## config.mk

```make
export PLATFORM = ihp-sg13g2
export DESIGN_NAME = ctrl_seq_fsm
export DESIGN_NICKNAME = d
export VERILOG_FILES = /design/src/rtl/core_pkg.sv /design/src/rtl/req_timeout.sv /design/src/rtl/ctrl_seq_fsm.sv
export SDC_FILE = /design/constraint.sdc
export NUM_CORES = 1
export LEC_CHECK = 0
export ABC_AREA = 1
export ABC_CLOCK_PERIOD_IN_PS = 2600
export BUFFER_PORTS_ARGS = -buffer_cell sg13g2_buf_4
export CAP_MARGIN = 25
export CORE_MARGIN = 24
export CORE_UTILIZATION = 45
export CTS_BUF_LIST = sg13g2_buf_4 sg13g2_buf_8
export CTS_CLUSTER_SIZE = 8
export DETAILED_ROUTE_END_ITERATION = 10
export PLACE_DENSITY = 0.8
export SETUP_SLACK_MARGIN = 0.5
export SYNTH_ARGS = -nofsm -noshare
export SYNTH_HDL_FRONTEND = slang
export SYNTH_SLANG_ARGS = --single-unit
```

## constraint.sdc

```tcl
create_clock -name clk -period 2.6 [get_ports clk]
set_clock_uncertainty 0.15 [all_clocks]
set_input_delay 0.39 -clock clk [delete_from_list [all_inputs] [get_ports clk]]
set_output_delay 0.39 -clock clk [all_outputs]
set_load 0.01 [all_outputs]
```

## src/rtl/core_pkg.sv

```systemverilog
// rtl/core_pkg.sv - shared sequencer state and trap cause encodings
package core_pkg;

  typedef enum logic [2:0] {
    FETCH   = 3'd0,
    DECODE  = 3'd1,
    EXEC    = 3'd2,
    MEM     = 3'd3,
    WB      = 3'd4,
    INCR_PC = 3'd5,
    TRAP    = 3'd6
  } ctrl_state_t;

  typedef enum logic [2:0] {
    CAUSE_NONE     = 3'd0,
    CAUSE_ILLEGAL  = 3'd1,
    CAUSE_FETCH_TO = 3'd2,
    CAUSE_MEM_TO   = 3'd3,
    CAUSE_MISALIGN = 3'd4
  } trap_cause_t;

  // Counter width able to index 0..n-1, never narrower than one bit.
  function automatic int unsigned cnt_width(input int unsigned n);
    return (n > 1) ? $clog2(n) : 1;
  endfunction

endpackage

```

## src/rtl/req_timeout.sv

```systemverilog
// rtl/req_timeout.sv - request-without-ack watchdog shared by fetch and data access
module req_timeout
  import core_pkg::*;
#(
  parameter int unsigned LIMIT = 16
) (
  input  logic clk,
  input  logic rst_n,
  input  logic clr,
  input  logic req,
  input  logic ack,
  output logic expired
);

  localparam int unsigned CW = cnt_width(LIMIT);
  localparam logic [CW-1:0] LAST = (LIMIT == 0) ? '0 : CW'(LIMIT - 1);

  logic [CW-1:0] r_cnt;

  // r_cnt holds the number of earlier unacknowledged request cycles.
  always_ff @(posedge clk or negedge rst_n) begin
    if (!rst_n) begin
      r_cnt <= '0;
    end else if (clr || ack) begin
      r_cnt <= '0;
    end else if (req && !expired) begin
      r_cnt <= r_cnt + CW'(1);
    end
  end

  assign expired = (LIMIT != 0) && req && !ack && (r_cnt == LAST);

endmodule

```

## src/rtl/ctrl_seq_fsm.sv

```systemverilog
// rtl/ctrl_seq_fsm.sv - fetch/decode/execute/memory/writeback sequencer for the serial-ALU core
module ctrl_seq_fsm
  import core_pkg::*;
#(
  parameter int unsigned XLEN        = 32,
  parameter int unsigned DIGIT_W     = 4,
  parameter int unsigned PC_STEP     = 4,
  parameter logic [XLEN-1:0] RESET_PC = '0,
  parameter int unsigned MEM_TIMEOUT = 16,
  localparam int unsigned NDIG       = XLEN / DIGIT_W,
  localparam int unsigned DW         = cnt_width(NDIG)
) (
  input  logic            clk,
  input  logic            rst_n,
  output logic            imem_req,
  output logic [XLEN-1:0] imem_addr,
  input  logic            imem_ack,
  input  logic [31:0]     imem_rdata,
  output logic [31:0]     instr_q,
  input  logic            dec_illegal,
  input  logic            dec_need_alu,
  input  logic            dec_need_mem,
  input  logic            dec_mem_we,
  input  logic            dec_need_wb,
  output logic            alu_en,
  output logic [DW-1:0]   alu_digit,
  output logic            alu_first,
  output logic            alu_last,
  output logic            dmem_req,
  output logic            dmem_we,
  input  logic            dmem_ack,
  output logic            rf_we,
  input  logic            br_taken,
  input  logic [XLEN-1:0] br_target,
  output logic [XLEN-1:0] pc,
  output ctrl_state_t     state,
  output logic            trap,
  output trap_cause_t     trap_cause
);

  if (XLEN % DIGIT_W != 0) begin : g_bad_digit_w
    $error("XLEN must be a multiple of DIGIT_W");
  end
  if (PC_STEP == 0 || (PC_STEP & (PC_STEP - 1)) != 0) begin : g_bad_pc_step
    $error("PC_STEP must be a power of two");
  end

  localparam logic [DW-1:0]   LAST_DIG = DW'(NDIG - 1);
  localparam logic [XLEN-1:0] STEP     = XLEN'(PC_STEP);
  localparam logic [XLEN-1:0] ALIGN_M  = XLEN'(PC_STEP - 1);

  ctrl_state_t     r_state;
  ctrl_state_t     w_next;
  trap_cause_t     r_cause;
  trap_cause_t     w_cause;
  logic [XLEN-1:0] r_pc;
  logic [31:0]     r_instr;
  logic [DW-1:0]   r_digit;
  logic            r_need_mem;
  logic            r_mem_we;
  logic            r_need_wb;
  logic            r_trap;
  logic            w_pc_load;
  logic            w_misaligned;
  logic            w_to_req;
  logic            w_to_ack;
  logic            w_expired;

  // Derived from state alone so the watchdog never sits in a loop with the FSM decode.
  assign w_to_req     = (r_state == FETCH) || (r_state == MEM);
  assign w_to_ack     = (r_state == FETCH) ? imem_ack : dmem_ack;
  assign w_misaligned = (br_target & ALIGN_M) != '0;

  req_timeout #(
    .LIMIT (MEM_TIMEOUT)
  ) u_req_timeout (
    .clk     (clk),
    .rst_n   (rst_n),
    .clr     (!w_to_req),
    .req     (w_to_req),
    .ack     (w_to_ack),
    .expired (w_expired)
  );

  always_comb begin
    w_next    = r_state;
    w_cause   = CAUSE_NONE;
    w_pc_load = 1'b0;
    imem_req  = 1'b0;
    dmem_req  = 1'b0;
    dmem_we   = 1'b0;
    alu_en    = 1'b0;
    alu_first = 1'b0;
    alu_last  = 1'b0;
    rf_we     = 1'b0;
    case (r_state)
      FETCH: begin
        imem_req = 1'b1;
        if (imem_ack) begin
          w_next = DECODE;
        end else if (w_expired) begin
          w_next  = TRAP;
          w_cause = CAUSE_FETCH_TO;
        end
      end
      DECODE: begin
        if (dec_illegal) begin
          w_next  = TRAP;
          w_cause = CAUSE_ILLEGAL;
        end else if (dec_need_alu) begin
          w_next = EXEC;
        end else if (dec_need_mem) begin
          w_next = MEM;
        end else if (dec_need_wb) begin
          w_next = WB;
        end else begin
          w_next = INCR_PC;
        end
      end
      EXEC: begin
        alu_en    = 1'b1;
        alu_first = (r_digit == '0);
        alu_last  = (r_digit == LAST_DIG);
        if (alu_last) begin
          w_next = r_need_mem ? MEM : (r_need_wb ? WB : INCR_PC);
        end
      end
      MEM: begin
        dmem_req = 1'b1;
        dmem_we  = r_mem_we;
        if (dmem_ack) begin
          w_next = r_need_wb ? WB : INCR_PC;
        end else if (w_expired) begin
          w_next  = TRAP;
          w_cause = CAUSE_MEM_TO;
        end
      end
      WB: begin
        rf_we  = 1'b1;
        w_next = INCR_PC;
      end
      INCR_PC: begin
        if (br_taken && w_misaligned) begin
          w_next  = TRAP;
          w_cause = CAUSE_MISALIGN;
        end else begin
          w_pc_load = 1'b1;
          w_next    = FETCH;
        end
      end
      TRAP: begin
        w_next = TRAP;
      end
      default: begin
        w_next = TRAP;
      end
    endcase
  end

  always_ff @(posedge clk or negedge rst_n) begin
    if (!rst_n) begin
      r_state <= FETCH;
      r_trap  <= 1'b0;
      r_cause <= CAUSE_NONE;
    end else begin
      r_state <= w_next;
      if (w_next == TRAP && r_state != TRAP) begin
        r_trap  <= 1'b1;
        r_cause <= w_cause;
      end
    end
  end

  always_ff @(posedge clk or negedge rst_n) begin
    if (!rst_n) begin
      r_pc       <= RESET_PC;
      r_instr    <= '0;
      r_need_mem <= 1'b0;
      r_mem_we   <= 1'b0;
      r_need_wb  <= 1'b0;
    end else begin
      if (r_state == FETCH && imem_ack) begin
        r_instr <= imem_rdata;
      end
      if (r_state == DECODE) begin
        r_need_mem <= dec_need_mem;
        r_mem_we   <= dec_mem_we;
        r_need_wb  <= dec_need_wb;
      end
      if (w_pc_load) begin
        r_pc <= br_taken ? br_target : r_pc + STEP;
      end
    end
  end

  // The digit counter only moves inside EXEC, so it reads zero everywhere else.
  always_ff @(posedge clk or negedge rst_n) begin
    if (!rst_n) begin
      r_digit <= '0;
    end else if (r_state == EXEC && r_digit != LAST_DIG) begin
      r_digit <= r_digit + DW'(1);
    end else begin
      r_digit <= '0;
    end
  end

  assign imem_addr  = r_pc;
  assign pc         = r_pc;
  assign instr_q    = r_instr;
  assign alu_digit  = r_digit;
  assign state      = r_state;
  assign trap       = r_trap;
  assign trap_cause = r_cause;

endmodule

```

==> results_dict.tcl <==
set metrics [dict create \
    cts_tree "done" \
    first_global_vias 3981 \
    dr_wl_metal4_um 488 \
    r2r-start "imem_addr[4]$_DFFE_PN0P_" \
    yosysWarnings 1 \
    synth.area.top_cells "dfrbpq_1, mux2_1, nand2_1, a22oi_1, buf_1" \
    reg2reg_depth 30 \
    yosysTopAreaCellShare 0.560 \
    initial_core_util 0.468 \
    drc 0 \
    dieArea_mm2 0.0301 \
    drtAntennaViolNets 0 \
    rsz0062_at_grt "yes" \
    wl_mm 20.3 \
    path_class "reg -> reg" \
    grt_max_degree 17 \
    cts-root-buf "buf_4" \
    grtUsageTotal 0.0888 \
    cp_max_fo 2 \
    end_kind "flop" \
    htree_num_levels 4 \
    final.setup.worst_slack_ns 0.0193 \
    clock.fmax_mhz 387 \
    drtIter0Drc 304 \
    nets 736 \
    worst_slew_pin_slew_ns 0.303 \
    chipWidth_um 174 \
    wl_metal3_mm 7.72 \
    clk_path_buf_depth 2 \
    hold_viol_final 0 \
    crit_slowest_cell "dfrbpq_2" \
    clk_pin_slew_ns 0.04 \
    die_h_um 174 \
    rows 32 \
    synth_nets 485 \
    hp-start "dec_need_wb" \
    required_ns 2.67 \
    drv_slew 0 \
    drive_above_1_share 0.364 \
    cp-endpoint "imem_addr[5]$_DFFE_PN0P_" \
    period_share 0.993 \
    numClockSinks 81 \
    synth.cell_area_mm2 0.00709 \
    io_buffer_count 186 \
    setup_viol 0 \
    core_mm2 0.0152 \
    start_kind "flop" \
    numCtsBuffers 17 \
    min_period_ns 2.58 \
    pwr_density_cell_mw_per_mm2 240 \
    ff2ff_setup_slack_ns 0.02 \
    taps 0 \
    place_ws_ns -0.0101 \
    ioPinCount 187 \
    synth.largest_area_cell "dfrbpq_1" \
    clk_latency_ns 0.33 \
    ys_seq_elements 81 \
    synthDistinctLibCells 27 \
    antenna_found_initial 0 \
    area_growth_pct 52.0 \
    grt-ovfl-total 0 \
    final.setup.tns_ns 0 \
    avgSynthCellArea_um2 17.3 \
    relSlewSlack 0.879 \
    antenna_cells 0 \
    p_total_mw 2.59 \
    startpoint "imem_addr[4]$_DFFE_PN0P_" \
    vias_per_cell 5.70 \
    seq_area_frac_synth 0.560 \
    outcome "finished with violations" \
    dp_hpwl_mm 15.6 \
    wire_per_inst_um 30.1 \
    gp_congestion 0.576 \
    drt-metal2-wl_mm 12.1 \
    leakage_nw 374 \
    max_stage_delay_ns 0.19 \
    cap_violations 0 \
    hold_class "in -> reg" \
    irDropWorstVdd_uv 3270 \
    drv_fanout 1 \
    crit_arrival_ns 2.65 \
    violations "fanout limit" \
    worst_r2r_endpoint "imem_addr[5]$_DFFE_PN0P_" \
    vias 3847 \
    drtPass1Iterations 4 \
    grt_pass1_wl_mm 30.1 \
    crit_path_frequent_cell "buf_1" \
    synthCells 411 \
]
==> layout by cell type (no fill, tap or decap), types with 2 or more instances in the layout <==
cell type / count
nand4_1: 8
buf_4: 187
inv_2: 2
and3_1: 2
and2_1: 4
nor2_2: 4
a22oi_1: 30
xnor2_1: 2
nand2b_1: 14
nand2_2: 4
buf_2: 14
nor2b_1: 10
buf_8: 23
a21oi_1: 7
nor3_2: 6
a21o_1: 2
buf_1: 70
inv_1: 43
nor3_1: 8
dfrbpq_1: 78
dfrbpq_2: 3
nand2_1: 45
mux2_1: 33
o21ai_1: 30
nor2_1: 22
nand3_1: 18
==> cell usage after synthesis <==
cell      number
nand2_2        1
inv_4          1
nor2_1        26
buf_2          1
nor2b_1       10
o21ai_1       30
inv_1         30
nand3b_1       1
nor4_1         1
a21o_1         2
nor3_2         5
a221oi_1       1
nor3_1         9
nand4_1        8
dfrbpq_1      81
a21oi_2        1
nor2b_2        1
and3_1         2
buf_1         44
and2_1         4
a21oi_1        7
mux2_1        33
nand2_1       48
xnor2_1        2
nand2b_1      14
a22oi_1       30
nand3_1       18
==> layer usage <==
layer,part of all wire,vias to the layer above,global-route usage
Metal1,-,1954,-
Metal2,0.60,1815,0.247
Metal3,0.38,78,0.120
Metal4,0.024,0,0.00379
Metal5,0,-,0
==> how the worst min path moves through the flow <==
stage,endpoint,slack [ns],cells after the start
finish,r_need_wb$_DFFE_PN0P_,0.07,3
detailed placement,trap$_DFFE_PN0P_,0.14,1
global placement,trap$_DFFE_PN0P_,0.13,1
CTS,r_need_wb$_DFFE_PN0P_,0.06,3
floorplan,u_req_timeout.r_cnt[0]$_DFFE_PN0P_,0.12,1
global route,r_need_wb$_DFFE_PN0P_,0.04,3
==> worst max-delay path: cells and delay by family, from the launching register on <==
kind                   cells  cell delay, ns
DFF                        1            0.19
buffers and inverters     26            1.80
and+or+nand+nor            3            0.24
AOI/OAI and AO/OA          1            0.07
==> state kept, by name (all words and copies together), names as in the netlist <==
name and flops:
imem_addr 32, trap_cause 3, trap 1, instr_q 32, u_req_timeout.r_cnt 4, r_mem_we 1, state 3, r_need_wb 1
r_need_mem 1, alu_digit 3
==> area by class of cell <==
cell class                      count  area (µm²)
Fill cell                         681        4370
Sequential cell                    81        3970
Timing Repair Buffer              277        3500
Multi-Input combinational cell    254        2650
Clock buffer                       17         392
Inverter                           31         178
Clock inverter                     15        81.6
==> cells by family (layout without fill, tap and decap cells) <==
| logic type | after synthesis | in the layout | synth area share |
|---|---|---|---|
| flops | 81 | 81 | 0.560 |
| mux | 33 | 33 | 0.0844 |
| simple gates | 148 | 148 | 0.180 |
| compound gates | 71 | 71 | 0.101 |
| xor+xnor | 2 | 2 | 0.00409 |
| buf+inv | 76 | 340 | 0.0709 |
==> power by group <==
part / internal, mW / switching [mW]
clock network: 0.481 / 0.348
logic: 0.0575 / 0.0313
registers: 1.67 / 0.00102
==> repair_timing <==
item / CTS / global route
gates resized for setup: 2 / 31
cloned: 0 / 0
setup buffers: 50 / 7
hold buffers: 0 / 0
endpoints found under the setup margin: 9 / 19
pin swaps: 8 / 16
==> stage by stage <==
step	cell area, µm²	util	hold slack [ns]	instances
after global placement	9720	0.641	0.128	586
after global routing	10800	0.711	0.0397	675
after CTS	10600	0.697	0.0580	668
after detailed placement	9720	0.641	0.137	586
after floorplan	7100	-	0.122	411
final	10800	0.711	0.0742	675
Note: power is estimated with default switching activity, not from simulation.
